<file path="config.mk">
export PLATFORM = asap7
export DESIGN_NAME = keypad_scanner
export DESIGN_NICKNAME = d
export VERILOG_FILES = /design/src/rtl/keypad_pkg.sv /design/src/rtl/kp_stable_cnt.sv /design/src/rtl/keypad_scanner.sv
export SDC_FILE = /design/constraint.sdc
export NUM_CORES = 1
export LEC_CHECK = 0
export ABC_AREA = 1
export BUFFER_PORTS_ARGS = -buffer_cell BUFx4_ASAP7_75t_R
export CORE_UTILIZATION = 60
export CORNER = BC
export CTS_BUF_LIST = BUFx8_ASAP7_75t_R BUFx16f_ASAP7_75t_R
export DETAILED_ROUTE_END_ITERATION = 12
export PLACE_DENSITY = 0.88
export SLEW_MARGIN = 20
export SYNTH_ARGS = -nofsm -noshare
export SYNTH_HDL_FRONTEND = slang
export SYNTH_SLANG_ARGS = --single-unit
</file>
<file path="constraint.sdc">
# times in ps, capacitances in fF
create_clock -name clk -period 310 [get_ports clk]
set_input_delay 62 -clock clk [delete_from_list [all_inputs] [get_ports clk]]
set_output_delay 62 -clock clk [all_outputs]
set_load 5 [all_outputs]
</file>
<file path="src/rtl/keypad_pkg.sv">
// rtl/keypad_pkg.sv - shared state type and helper functions for the keypad scanner
package keypad_pkg;

  typedef enum logic [1:0] {
    SCAN     = 2'd0,
    DEBOUNCE = 2'd1,
    HELD     = 2'd2,
    RELEASE  = 2'd3
  } kp_state_t;

  function automatic int kp_code_w(input int rows, input int cols);
    return (rows * cols > 1) ? $clog2(rows * cols) : 1;
  endfunction

  function automatic int kp_popcount(input logic [31:0] v);
    int n;
    n = 0;
    for (int i = 0; i < 32; i++) n += int'(v[i]);
    return n;
  endfunction

endpackage

</file>
<file path="src/rtl/kp_stable_cnt.sv">
// rtl/kp_stable_cnt.sv - counts consecutive cycles where din equals ref_val, saturating at TARGET
module kp_stable_cnt #(
  parameter int W      = 4,
  parameter int TARGET = 1000
) (
  input  logic         clk,
  input  logic         reset,
  input  logic         clear,
  input  logic [W-1:0] din,
  input  logic [W-1:0] ref_val,
  output logic         match,
  output logic         done
);

  localparam int CNTW = (TARGET > 1) ? $clog2(TARGET) : 1;

  logic [CNTW-1:0] cnt;

  assign match = (din == ref_val);
  // done marks the TARGET-th consecutive match, so the owner acts in that same cycle
  assign done  = match && (cnt == CNTW'(TARGET - 1));

  always_ff @(posedge clk or posedge reset) begin
    if (reset) begin
      cnt <= '0;
    end else if (clear || !match) begin
      cnt <= '0;
    end else if (cnt != CNTW'(TARGET - 1)) begin
      cnt <= cnt + CNTW'(1);
    end
  end

endmodule

</file>
<file path="src/rtl/keypad_scanner.sv">
// rtl/keypad_scanner.sv - matrix keypad scanner with debounce, multi-key rejection and auto-repeat
module keypad_scanner
  import keypad_pkg::*;
#(
  parameter int ROWS          = 4,
  parameter int COLS          = 3,
  parameter int DWELL         = 16,
  parameter int DB_CYCLES     = 1000,
  parameter int REPEAT_CYCLES = 0
) (
  input  logic                               clk,
  input  logic                               reset,
  input  logic [ROWS-1:0]                    row,
  output logic [COLS-1:0]                    col,
  output logic [kp_code_w(ROWS, COLS)-1:0]   key_code,
  output logic                               key_valid,
  output logic                               key_held,
  output logic                               multi_err
);

  localparam int CW  = kp_code_w(ROWS, COLS);
  localparam int CIW = $clog2(COLS);
  localparam int DWW = $clog2(DWELL);
  localparam int RPW = (REPEAT_CYCLES > 1) ? $clog2(REPEAT_CYCLES) : 1;

  kp_state_t       state;
  logic [CIW-1:0]  col_idx;
  logic [CIW-1:0]  col_next;
  logic [DWW-1:0]  dwell_cnt;
  logic [RPW-1:0]  rep_cnt;
  logic [ROWS-1:0] rs_meta;
  logic [ROWS-1:0] rs;
  logic [ROWS-1:0] snap;
  logic [ROWS-1:0] cmp_ref;
  logic            st_clear;
  logic            st_match;
  logic            st_done;
  int              row_idx;

  assign col      = COLS'(1) << col_idx;
  assign col_next = (col_idx == CIW'(COLS - 1)) ? '0 : col_idx + CIW'(1);

  // One counter serves both press debounce (against snap) and release detection (against 0)
  always_comb begin
    cmp_ref  = (state == DEBOUNCE) ? snap : '0;
    st_clear = (state == SCAN) || ((state == DEBOUNCE) && st_done);
    row_idx  = 0;
    for (int i = ROWS - 1; i >= 0; i--) begin
      if (snap[i]) row_idx = i;
    end
  end

  kp_stable_cnt #(
    .W      (ROWS),
    .TARGET (DB_CYCLES)
  ) u_stable (
    .clk     (clk),
    .reset   (reset),
    .clear   (st_clear),
    .din     (rs),
    .ref_val (cmp_ref),
    .match   (st_match),
    .done    (st_done)
  );

  always_ff @(posedge clk or posedge reset) begin
    if (reset) begin
      rs_meta <= '0;
      rs      <= '0;
    end else begin
      rs_meta <= row;
      rs      <= rs_meta;
    end
  end

  always_ff @(posedge clk or posedge reset) begin
    if (reset) begin
      state     <= SCAN;
      col_idx   <= '0;
      dwell_cnt <= '0;
      rep_cnt   <= '0;
      snap      <= '0;
      key_code  <= '0;
      key_valid <= 1'b0;
      key_held  <= 1'b0;
      multi_err <= 1'b0;
    end else begin
      key_valid <= 1'b0;
      multi_err <= 1'b0;
      case (state)
        SCAN: begin
          if (dwell_cnt == DWW'(DWELL - 1)) begin
            dwell_cnt <= '0;
            if (rs != '0) begin
              snap  <= rs;
              state <= DEBOUNCE;
            end else begin
              col_idx <= col_next;
            end
          end else begin
            dwell_cnt <= dwell_cnt + DWW'(1);
          end
        end
        DEBOUNCE: begin
          if (!st_match) begin
            dwell_cnt <= '0;
            state     <= SCAN;
          end else if (st_done) begin
            if (kp_popcount(32'(snap)) == 1) begin
              key_valid <= 1'b1;
              key_held  <= 1'b1;
              key_code  <= CW'(int'(col_idx) * ROWS + row_idx);
              rep_cnt   <= '0;
              state     <= HELD;
            end else begin
              multi_err <= 1'b1;
              state     <= RELEASE;
            end
          end
        end
        HELD: begin
          // A completed release takes priority over a coincident repeat
          if (st_done) begin
            key_held  <= 1'b0;
            col_idx   <= col_next;
            dwell_cnt <= '0;
            state     <= SCAN;
          end else if (REPEAT_CYCLES > 0) begin
            if (rep_cnt == RPW'(REPEAT_CYCLES - 1)) begin
              rep_cnt   <= '0;
              key_valid <= 1'b1;
            end else begin
              rep_cnt <= rep_cnt + RPW'(1);
            end
          end
        end
        RELEASE: begin
          if (st_done) begin
            col_idx   <= col_next;
            dwell_cnt <= '0;
            state     <= SCAN;
          end
        end
        default: state <= SCAN;
      endcase
    end
  end

endmodule

</file>
==> flow_summary.rst, run 1 <==
.. list-table::
   :header-rows: 1

   * - Metric
     - Value
   * - Setup crit end kind
     - register
   * - Share of layout cells above drive strength 1
     - 22.68%
   * - R2R Setup Slk
     - 45 ps
   * - Crit path top cell by count
     - NOR2x1
   * - Number of detailed-routing iterations run before antenna repair
     - 3
   * - Slowest library cell on the worst path
     - DFFASRHQNx1
   * - Warning count from the yosys run
     - 1
   * - Gr ovfl total
     - 0
   * - H-tree depth
     - 2
   * - Clock sink count
     - 37
   * - Count of vias placed by the detailed router
     - 1844
   * - # Max-Cap Violations
     - 0
   * - Routed wire length
     - 445 um
   * - Number of flip-flops and latches in the synthesized netlist
     - 37
   * - Number of placed cells counting well taps
     - 313
   * - Syn Inst Count
     - 209
   * - Static Leakage
     - 17.05 nW
   * - Setup WS pre-CTS
     - 48.63 ps
   * - Overall routing resource usage
     - 7.153%
   * - Classification of the worst setup path
     - register to register
   * - Post-synthesis simple-gate area fraction
     - 29.51%
   * - Worst setup slack after layout
     - 44.64 ps
   * - Path class of the lowest-slack min-delay path
     - input pin to register
   * - Routability congestion estimate
     - 0.5232
   * - Peak clock frequency supported by timing
     - 3.768 GHz
   * - Largest delay share family, worst path
     - simple AND/OR/NAND/NOR gates
   * - Synthesized area per cell
     - 0.1482 um2
   * - Setup Viol. Count Final
     - 0
   * - Via count of the first global-routing pass
     - 1717
   * - Post-synthesis compound-gate area fraction
     - 13.74%
   * - Clock tree from TritonCTS
     - done
   * - Max Clock Skew
     - 1.701 ps
   * - Startpoint type of the worst setup path
     - register
   * - Series of cell instances along the critical path
     - NAND2x2 -> NOR2x1 -> XOR2x2 -> NOR2x1 -> NAND3x1 -> NOR2x1 -> NAND2x2 -> NAND2x1 -> OAI21x1
   * - Post-layout utilization of the core
     - 73.48%
   * - CTS resizes
     - 0
   * - Core Box Area
     - 50.04 um2
   * - Async S/R FF share, synth
     - 100.0%
   * - Largest driver fanout on the critical path
     - 10
   * - Maximum number of pins on one net before global-route repair
     - 22
   * - Hold violation total from the final report
     - 0
   * - Post-DR vias/cell
     - 5.745
   * - Post-route clock period utilization
     - 85.60%
   * - # fillers
     - 237
   * - Slew of the pin with the lowest slew margin
     - 128.7 ps
   * - Final total power
     - 568.2 uW
   * - Insertion delay to the later sink of the worst-skew pair
     - 36 ps
   * - Dpl cell area
     - 35.69 um2
   * - Violation count after the first detailed-route iteration
     - 32
   * - Root Buffer
     - BUFx8
   * - Tightest hold margin
     - 29.34 ps
   * - I/O Pins
     - 16
   * - Launching element of the worst setup path
     - state[1]$_DFFE_PP0P_
   * - Run status
     - finished clean
   * - Slowest stage delay, CP
     - 69 ps
   * - Die Outline Area
     - 84.36 um2
   * - FF-to-FF path depth
     - 9
   * - Layout area overhead
     - 18.68%
   * - Count of standard-cell rows
     - 26
   * - Yosys top cell by area
     - DFFASRHQNx1
   * - Number of post-CTS setup repair buffers
     - 0
   * - Total of hold buffers inserted after clock tree synthesis
     - 0
   * - Number of buffer cells added on primary ports
     - 15
   * - Clock slew at reported path FFs
     - 12 ps
   * - Synthesized-area fraction occupied by adder cells
     - 0%
   * - Setup repair after global routing missed its margin
     - no
   * - Layout Cells excl Fill
     - 321
   * - Combinational family with the most area after synthesis
     - simple AND/OR/NAND/NOR gates
   * - Post-synthesis share of cell area spent on xor and xnor gates
     - 5.176%
   * - Global-route wire length before repair
     - 780 um
   * - Number of distinct standard cells referenced by the synthesized netlist
     - 28
   * - Post-Layout Inst Area
     - 36.77 um2
   * - Number of buffer and inverter instances along the worst setup path
     - 0
   * - TritonCTS Buffers
     - 5
   * - Setup_tns
     - 0 ps
   * - Area share of the largest cell type after synthesis
     - 45.27%
   * - Buffer depth of the longest clock path
     - 2
   * - Power Density
     - 15450 mW/mm2
   * - Worst supply voltage drop on vdd
     - 3.939 mV
   * - Inserted Diodes
     - 0
   * - Critical Path RT
     - 332 ps
   * - Reg-to-reg critical path endpoint
     - key_code[0]$_DFFE_PP0P_
   * - Arrival time reported for the critical path endpoint
     - 287 ps
   * - Initial Utilization
     - 61.92%
   * - Worst R2R Start
     - state[1]$_DFFE_PP0P_
   * - Top FF cell, synth
     - DFFASRHQNx1
   * - Residual antenna-violating net count after detailed routing
     - 0
   * - Height of the chip
     - 9.185 um
   * - DIE WIDTH
     - 9.185 um
   * - Cell types with the largest area share after synthesis
     - DFFASRHQNx1 (45%), OAI21x1 (7.9%), NAND2x1 (5.9%), INVx1 (5.4%), NOR2x1 (5.4%)
   * - Count of cell instances traversed by the critical path
     - 9
   * - Minimum clock period
     - 265.4 ps
   * - Post-synthesis sequential area ratio
     - 45.27%
   * - DRC errors left
     - 0
   * - Final Max Tran Viols
     - 0
   * - NumNets Final
     - 274
   * - Post-Synthesis Cell Area
     - 30.98 um2
   * - Routed WL per cell
     - 1.386 um
   * - Crit path to
     - key_code[0]$_DFFE_PP0P_
   * - Post-detail-place hpwl
     - 358.6 um
   * - Slew HR
     - 59.79%
==> power by group <==
| group | total (mW) | internal [mW] | switching [mW] | leakage [nW] |
|---|---|---|---|---|
| Combinational | 0.243 | 0.0883 | 0.155 | 12.2 |
| Clock | 0.141 | 0.0770 | 0.0640 | 0.892 |
| Sequential | 0.184 | 0.151 | 0.0332 | 3.99 |
==> cell families after synthesis <==
family          Yosys count
simple gates             84
buf+inv                  41
flops                    37
compound gates           36
xor+xnor                 10
other cells               1
==> layout make-up <==
class	instances	area, um2	share of cell area [%]
Tie cell	37	1.618	4.401
Clock buffer	5	0.8748	2.379
Inverter	41	1.910	5.194
Tap cell	52	1.516	4.124
Multi-Input combinational cell	130	15.00	40.80
Clock inverter	3	0.2041	0.5551
Sequential cell	37	14.03	38.14
Timing Repair Buffer	16	1.618	4.401
==> worst reg2reg max path, stage by stage, from the launching register on <==
cell and delay (ps):
DFFASRHQNx1 69, NAND2x2 36, NOR2x1 19, XOR2x2 28, NOR2x1 14, NAND3x1 21, NOR2x1 17, NAND2x2 25
NAND2x1 14, OAI21x1 7
==> Yosys cell counts, types with 4 or more instances <==
cell type / number
AND2x2: 10
AO21x1: 6
NAND2x2: 6
NAND3x1: 10
NOR2x1: 19
DFFASRHQNx1: 37
AND4x2: 4
NAND2x1: 21
OAI21x1: 21
INVx1: 38
AOI21x1: 4
XOR2x2: 9
==> sequential cells by signal, summed over array words and instances, names as in the netlist <==
register	cells
u_stable.cnt	10
rs_meta	4
col_idx	2
key_code	4
dwell_cnt	4
rs	4
key_valid	1
multi_err	1
state	2
key_held	1
snap	4
==> worst min-delay path by stage <==
stage | to | start | cells past startpoint
2_1_floorplan | rs[0]$_DFF_PP0_ | rs_meta[0]$_DFF_PP0_ | 1
5_1_grt | rs_meta[0]$_DFF_PP0_ | row[0] | 1
3_3_place_gp | rs[3]$_DFF_PP0_ | rs_meta[3]$_DFF_PP0_ | 1
4_1_cts | rs_meta[0]$_DFF_PP0_ | row[0] | 1
3_5_place_dp | rs[3]$_DFF_PP0_ | rs_meta[3]$_DFF_PP0_ | 1
6_report | rs_meta[0]$_DFF_PP0_ | row[0] | 1
==> cell usage in the layout (no fill, tap or decap), drive strengths merged <==
cell / count
NOR3: 4
BUF: 21
AO31: 1
OR4: 3
AOI21: 4
AND4: 5
OAI22: 1
NAND3: 10
AO21: 6
NOR2: 21
NAND2: 27
TIEHI: 37
AND3: 3
INV: 44
AO22: 2
OR3: 1
XNOR2: 1
AND2: 10
AOI211: 1
DFFASRHQN: 37
XOR2: 9
OAI21: 21
==> metal layers <==
layer | GRT usage, % | part of all wire [%] | up-vias | wire [um]
M4 | 2.586 | 7.6 | 8 | 34
M1 | - | - | 739 | -
M3 | 14.46 | 51 | 71 | 227
M5 | 2.052 | 1.8 | 0 | 8
M2 | 15.82 | 39 | 1026 | 174
M7 | 0 | 0 | - | 0
M6 | 0 | 0 | 0 | 0
No activity file was read; power rests on OpenSTA's default activity.
==> run 2: changes to the inputs <==
==> constraint.sdc (replaced) <==
# times in ps, capacitances in fF
create_clock -name clk -period 250 [get_ports clk]
set_input_delay 50 -clock clk [delete_from_list [all_inputs] [get_ports clk]]
set_output_delay 50 -clock clk [all_outputs]
set_load 5 [all_outputs]
==> run 2 against run 1 <==
Sequential power rose by 18%. Clock power rose by 43%. Global-route usage barely moved. Setup slack got worse by 35 ps. Non-clock buffer count rose by 5. Maximum frequency rose by 11%. Cell area rose by 2.1%. First-iteration DRC count fell by 47%. Hold slack got worse by 12 ps. Final cell count rose by 1.6%. Critical path depth rose by 1. Via count rose by 3.0%.
==> flow_summary.rst, run 2 (same netlist as run 1, synthesis figures left out) <==
.. list-table::
   :header-rows: 1

   * - Metric
     - Value
   * - Setup Viol. Count Final
     - 0
   * - Routed wire length
     - 445 um
   * - Worst R2R Start
     - state[1]$_DFFE_PP0P_
   * - Peak clock frequency supported by timing
     - 4.168 GHz
   * - Final total power
     - 749.6 uW
   * - FF-to-FF path depth
     - 10
   * - Launching element of the worst setup path
     - state[1]$_DFFE_PP0P_
   * - Leading cell types in the layout, fill and taps excluded
     - INVx1 (38), DFFASRHQNx1 (37), TIEHIx1 (37), NAND2x1 (21), OAI21x1 (21)
   * - Clock slew at reported path FFs
     - 11 ps
   * - Core Box Area
     - 50.04 um2
   * - DIE WIDTH
     - 9.185 um
   * - Height of the chip
     - 9.185 um
   * - Setup repair after global routing missed its margin
     - no
   * - Gr ovfl total
     - 0
   * - Inserted Diodes
     - 0
   * - Power Density
     - 19970 mW/mm2
   * - Hold violation total from the final report
     - 0
   * - Clock sink count
     - 37
   * - Worst supply voltage drop on vdd
     - 6.223 mV
   * - Slew of the pin with the lowest slew margin
     - 104.2 ps
   * - Layer carrying the most global-route usage
     - M2
   * - Total of hold buffers inserted after clock tree synthesis
     - 0
   * - Global-route wire length before repair
     - 776 um
   * - Number of detailed-routing iterations run before antenna repair
     - 4
   * - Number of buffer cells added on primary ports
     - 15
   * - Number of placed cells counting well taps
     - 317
   * - TritonCTS Buffers
     - 5
   * - DRC errors left
     - 0
   * - R2R Setup Slk
     - 10 ps
   * - Minimum clock period
     - 239.9 ps
   * - Max reg flops
     - 10
   * - Post-route clock period utilization
     - 95.97%
   * - Clock tree from TritonCTS
     - done
   * - Setup_tns
     - 0 ps
   * - Insertion delay to the later sink of the worst-skew pair
     - 36 ps
   * - H-tree depth
     - 2
   * - Share of layout cells above drive strength 1
     - 24.09%
   * - Startpoint type of the worst setup path
     - register
   * - Routed WL per cell
     - 1.365 um
   * - Residual antenna-violating net count after detailed routing
     - 0
   * - Tightest hold margin
     - 17.72 ps
   * - Overall routing resource usage
     - 7.145%
   * - Setup crit end kind
     - register
   * - Path class of the lowest-slack min-delay path
     - input pin to register
   * - Maximum number of pins on one net before global-route repair
     - 22
   * - I/O Pins
     - 16
   * - Final Max Tran Viols
     - 0
   * - Initial Utilization
     - 61.92%
   * - Critical Path RT
     - 271 ps
   * - Static Leakage
     - 17.81 nW
   * - Crit path to
     - key_code[3]$_DFFE_PP0P_
   * - Count of vias placed by the detailed router
     - 1899
   * - Most common cell after layout, fill and taps aside
     - INVx1
   * - Root Buffer
     - BUFx8
   * - GR M4 Demand/Resource
     - 2.586%
   * - Top reg by flops
     - u_stable.cnt
   * - Routability congestion estimate
     - 0.5229
   * - CTS resizes
     - 0
   * - Count of standard-cell rows
     - 26
   * - # fillers
     - 246
   * - Slew HR
     - 67.44%
   * - Violation count after the first detailed-route iteration
     - 17
   * - Buffer depth of the longest clock path
     - 2
   * - M2 Track Usage GR
     - 15.48%
   * - Max Clock Skew
     - 1.613 ps
   * - Die Outline Area
     - 84.36 um2
   * - Via count of the first global-routing pass
     - 1747
   * - Largest driver fanout on the critical path
     - 10
   * - Layout Cells excl Fill
     - 326
   * - Number of post-CTS setup repair buffers
     - 0
   * - NumNets Final
     - 279
   * - # Max-Cap Violations
     - 0
   * - Post-detail-place hpwl
     - 367.2 um
   * - Arrival time reported for the critical path endpoint
     - 261 ps
   * - M3 track demand over resource in global routing
     - 14.83%
   * - Run status
     - finished clean
   * - Reg-to-reg critical path endpoint
     - key_code[3]$_DFFE_PP0P_
   * - Post-DR vias/cell
     - 5.825
   * - Classification of the worst setup path
     - register to register
   * - Layout area overhead
     - 21.13%
## run 2: cell type report
type	count	area, um2	share of cell area [%]
multi-input cells	130	15.00	39.98
flip-flops and latches	37	14.03	37.37
repair buffers	21	2.172	5.789
tie cells	37	1.618	4.312
well taps	52	1.516	4.040
clock inverters	1	0.05832	0.1554
clock buffers	7	1.225	3.263
inverters	41	1.910	5.089
## run 2: worst min-delay path by stage
stage | from | end | depth (start not counted)
3_3_place_gp | rs_meta[1]$_DFF_PP0_ | rs[1]$_DFF_PP0_ | 1
5_1_grt | row[0] | rs_meta[0]$_DFF_PP0_ | 1
4_1_cts | row[3] | rs_meta[3]$_DFF_PP0_ | 1
2_1_floorplan | rs_meta[0]$_DFF_PP0_ | rs[0]$_DFF_PP0_ | 1
3_5_place_dp | rs_meta[0]$_DFF_PP0_ | rs[0]$_DFF_PP0_ | 1
6_report | row[3] | rs_meta[3]$_DFF_PP0_ | 1
## run 2: where the power goes
group          leakage (nW)  internal, mW  total [mW]  switching (mW)
Clock                  1.10         0.127       0.202          0.0747
Combinational          12.7         0.123       0.330           0.206
Sequential             3.99         0.187       0.218          0.0303
## run 2: critical path, cell delays in order, from the launching register on
cell         delay [ps]
DFFASRHQNx1          59
NAND2x2              23
BUFx3                21
OAI21x1               9
NAND2x1              12
NOR2x1               17
NAND3x1              21
NOR2x1               16
NAND2x2              25
NAND2x1              13
OAI21x1               7
## run 2: routing by layer
layer  wire length (um)  share of wire (%)  vias up
M5                    7                1.6        0
M4                   33                7.4        8
M2                  168                 38     1062
M6                    0                  0        0
M3                  235                 53       80
M1                    -                  -      749
M7                    0                  0        -
## run 2: stage by stage
step | setup slack (ps) | utilization, % | instance area, um2
floorplan | 1.521 | - | 32.56
global placement | 14.47 | 72.14 | 36.10
detailed placement | 10.25 | 72.14 | 36.10
CTS | 7.453 | 74.71 | 37.38
global route | 0.07958 | 75.00 | 37.53
finish | 10.07 | 75.00 | 37.53
==> run 3: changes to the inputs <==
--- a/config.mk
+++ b/config.mk
@@ -11,7 +11,7 @@
 export CORNER = BC
 export CTS_BUF_LIST = BUFx8_ASAP7_75t_R BUFx16f_ASAP7_75t_R
 export DETAILED_ROUTE_END_ITERATION = 12
-export PLACE_DENSITY = 0.88
+export PLACE_DENSITY = 0.87
 export SLEW_MARGIN = 20
 export SYNTH_ARGS = -nofsm -noshare
 export SYNTH_HDL_FRONTEND = slang
==> run 3 against run 2 <==
Critical path depth did not move. Clock skew down 0.14 ps. Sequential power is essentially flat. Cell area down 0.66%. Critical path type unchanged. Largest cell class unchanged. Largest power group unchanged. Highest routed layer unchanged.
==> flow_summary.rst, run 3 (same netlist as run 1, synthesis figures left out) <==
.. list-table::
   :header-rows: 1

   * - Metric
     - Value
   * - Initial Utilization
     - 61.92%
   * - Layout area overhead
     - 20.33%
   * - Number of detailed-routing iterations run before antenna repair
     - 3
   * - Max reg flops
     - 10
   * - Crit path to
     - key_code[2]$_DFFE_PP0P_
   * - Share of layout cells above drive strength 1
     - 23.44%
   * - Combined area of the multi-input logic cells
     - 15.00 um2
   * - I/O Pins
     - 16
   * - Hold violation total from the final report
     - 0
   * - Die Outline Area
     - 84.36 um2
   * - H-tree depth
     - 2
   * - Core Box Area
     - 50.04 um2
   * - Leading cell types in the layout, fill and taps excluded
     - INVx1 (39), DFFASRHQNx1 (37), TIEHIx1 (37), NAND2x1 (21), OAI21x1 (21)
   * - Insertion delay to the later sink of the worst-skew pair
     - 35 ps
   * - Peak clock frequency supported by timing
     - 4.150 GHz
   * - # Max-Cap Violations
     - 0
   * - Series of cell instances along the critical path
     - NAND2x2 -> BUFx3 -> OAI21x1 -> NAND2x1 -> NOR2x1 -> NAND3x1 -> NOR2x1 -> NAND2x2 -> NAND2x1 -> OAI21x1
   * - Setup repair after global routing missed its margin
     - no
   * - Number of buffer cells added on primary ports
     - 15
   * - Count of vias placed by the detailed router
     - 1883
   * - Top reg by flops
     - u_stable.cnt
   * - Total of hold buffers inserted after clock tree synthesis
     - 0
   * - Worst supply voltage drop on vdd
     - 6.648 mV
   * - DIE WIDTH
     - 9.185 um
   * - TritonCTS Buffers
     - 5
   * - DRC errors left
     - 0
   * - Post-route clock period utilization
     - 96.39%
   * - Post-DR vias/cell
     - 5.794
   * - Portion of total power attributed to combinational logic
     - 45.2%
   * - Worst R2R Start
     - state[1]$_DFFE_PP0P_
   * - Largest driver fanout on the critical path
     - 10
   * - Number of buffer and inverter instances along the worst setup path
     - 1
   * - FF-to-FF path depth
     - 10
   * - Critical Path RT
     - 271 ps
   * - # fillers
     - 253
   * - Tightest hold margin
     - 18.43 ps
   * - Setup_tns
     - 0 ps
   * - Arrival time reported for the critical path endpoint
     - 262 ps
   * - Slew of the pin with the lowest slew margin
     - 82.08 ps
   * - Sw Pwr
     - 306.3 uW
   * - Sequential fraction of design power
     - 30.2%
   * - Final Max Tran Viols
     - 0
   * - Count of cell instances traversed by the critical path
     - 10
   * - Via count of the first global-routing pass
     - 1735
   * - Global-route wire length before repair
     - 761 um
   * - Static Leakage
     - 17.57 nW
   * - Setup Viol. Count Final
     - 0
   * - Path class of the lowest-slack min-delay path
     - input pin to register
   * - Violation count after the first detailed-route iteration
     - 47
   * - Run status
     - finished clean
   * - Buffer depth of the longest clock path
     - 2
   * - Post-detail-place hpwl
     - 351.2 um
   * - Area occupied by registers
     - 14.03 um2
   * - Largest delay share family, worst path
     - simple AND/OR/NAND/NOR gates
   * - Startpoint type of the worst setup path
     - register
   * - Minimum clock period
     - 241.0 ps
   * - Clock sink count
     - 37
   * - Routed wire length
     - 442 um
   * - Power Density
     - 19480 mW/mm2
   * - Residual antenna-violating net count after detailed routing
     - 0
   * - Gr ovfl total
     - 0
   * - Maximum number of pins on one net before global-route repair
     - 38
   * - Clock tree from TritonCTS
     - done
   * - Count of standard-cell rows
     - 26
   * - Classification of the worst setup path
     - register to register
   * - Routed WL per cell
     - 1.360 um
   * - Part of the total power dissipated in the clock network
     - 24.7%
   * - Slowest stage delay, CP
     - 62 ps
   * - Slew HR
     - 74.35%
   * - NumNets Final
     - 279
   * - Routability congestion estimate
     - 0.5263
   * - Slowest library cell on the worst path
     - DFFASRHQNx1
   * - Setup crit end kind
     - register
   * - Reg-to-reg critical path endpoint
     - key_code[2]$_DFFE_PP0P_
   * - R2R Setup Slk
     - 9 ps
   * - Launching element of the worst setup path
     - state[1]$_DFFE_PP0P_
   * - Cell internal pwr
     - 419.9 uW
   * - Overall routing resource usage
     - 6.948%
   * - Most common cell after layout, fill and taps aside
     - INVx1
   * - Height of the chip
     - 9.185 um
   * - Switching share of power
     - 42.18%
   * - Clock slew at reported path FFs
     - 11 ps
   * - Max Clock Skew
     - 1.474 ps
   * - Root Buffer
     - BUFx8
   * - Inserted Diodes
     - 0
==> run 3: worst min path at each step <==
stage,startpoint,end,slack [ps],depth (start not counted)
after floorplan,rs_meta[0]$_DFF_PP0_,rs[0]$_DFF_PP0_,31,1
after global placement,rs_meta[1]$_DFF_PP0_,rs[1]$_DFF_PP0_,31,1
after detailed placement,rs_meta[3]$_DFF_PP0_,rs[3]$_DFF_PP0_,32,1
after CTS,row[3],rs_meta[3]$_DFF_PP0_,18,1
after global routing,row[0],rs_meta[0]$_DFF_PP0_,17,1
final,row[3],rs_meta[3]$_DFF_PP0_,18,1
==> run 3: repair_timing <==
item / CTS / global route
resized for setup: 0 / 0
setup endpoints to repair: 0 / 4
setup buffers: 0 / 1
==> run 3: metal layers <==
metal	wire, um	global-route usage (%)	vias up
M7	0	0	-
M1	-	-	748
M3	227	13.94	79
M4	34	2.586	6
M5	5	1.652	0
M6	0	0	0
M2	174	15.71	1050
==> run 3: area by class of cell <==
class	instances	share of cell area [%]
clock buffer	6	2.816
clock inverter	1	0.1173
inverter	41	5.123
multi-input combinational	130	40.24
sequential	37	37.62
tap	52	4.067
tie	37	4.341
timing repair buffer	21	5.671
==> run 3: power groups by stage <==
stage	registers, mW	logic (mW)	clock network (mW)
finish	0.219	0.328	0.179
global route	0.221	0.342	0.188
CTS	0.225	0.314	0.182
detailed placement	0.228	0.313	0
global placement	0.228	0.311	0
floorplan	0.228	0.265	0
==> run 3: through the flow <==
step	total power, mW	setup slack (ps)	std cells	cell area, um2	utilization [%]
2_1_floorplan	0.4928	1.521	245	32.56	-
3_3_place_gp	0.5385	14.30	317	36.04	72.03
3_5_place_dp	0.5414	10.86	317	36.04	72.03
4_1_cts	0.7212	7.638	324	37.14	74.21
5_1_grt	0.7503	0.7395	325	37.28	74.50
6_report	0.7262	9.028	325	37.28	74.50
==> run 3: worst register-to-register path, stage delays in order, from the launching register on <==
cell	delay (ps)
DFFASRHQNx1	62
NAND2x2	19
BUFx3	22
OAI21x1	10
NAND2x1	13
NOR2x1	16
NAND3x1	23
NOR2x1	17
NAND2x2	25
NAND2x1	14
OAI21x1	7
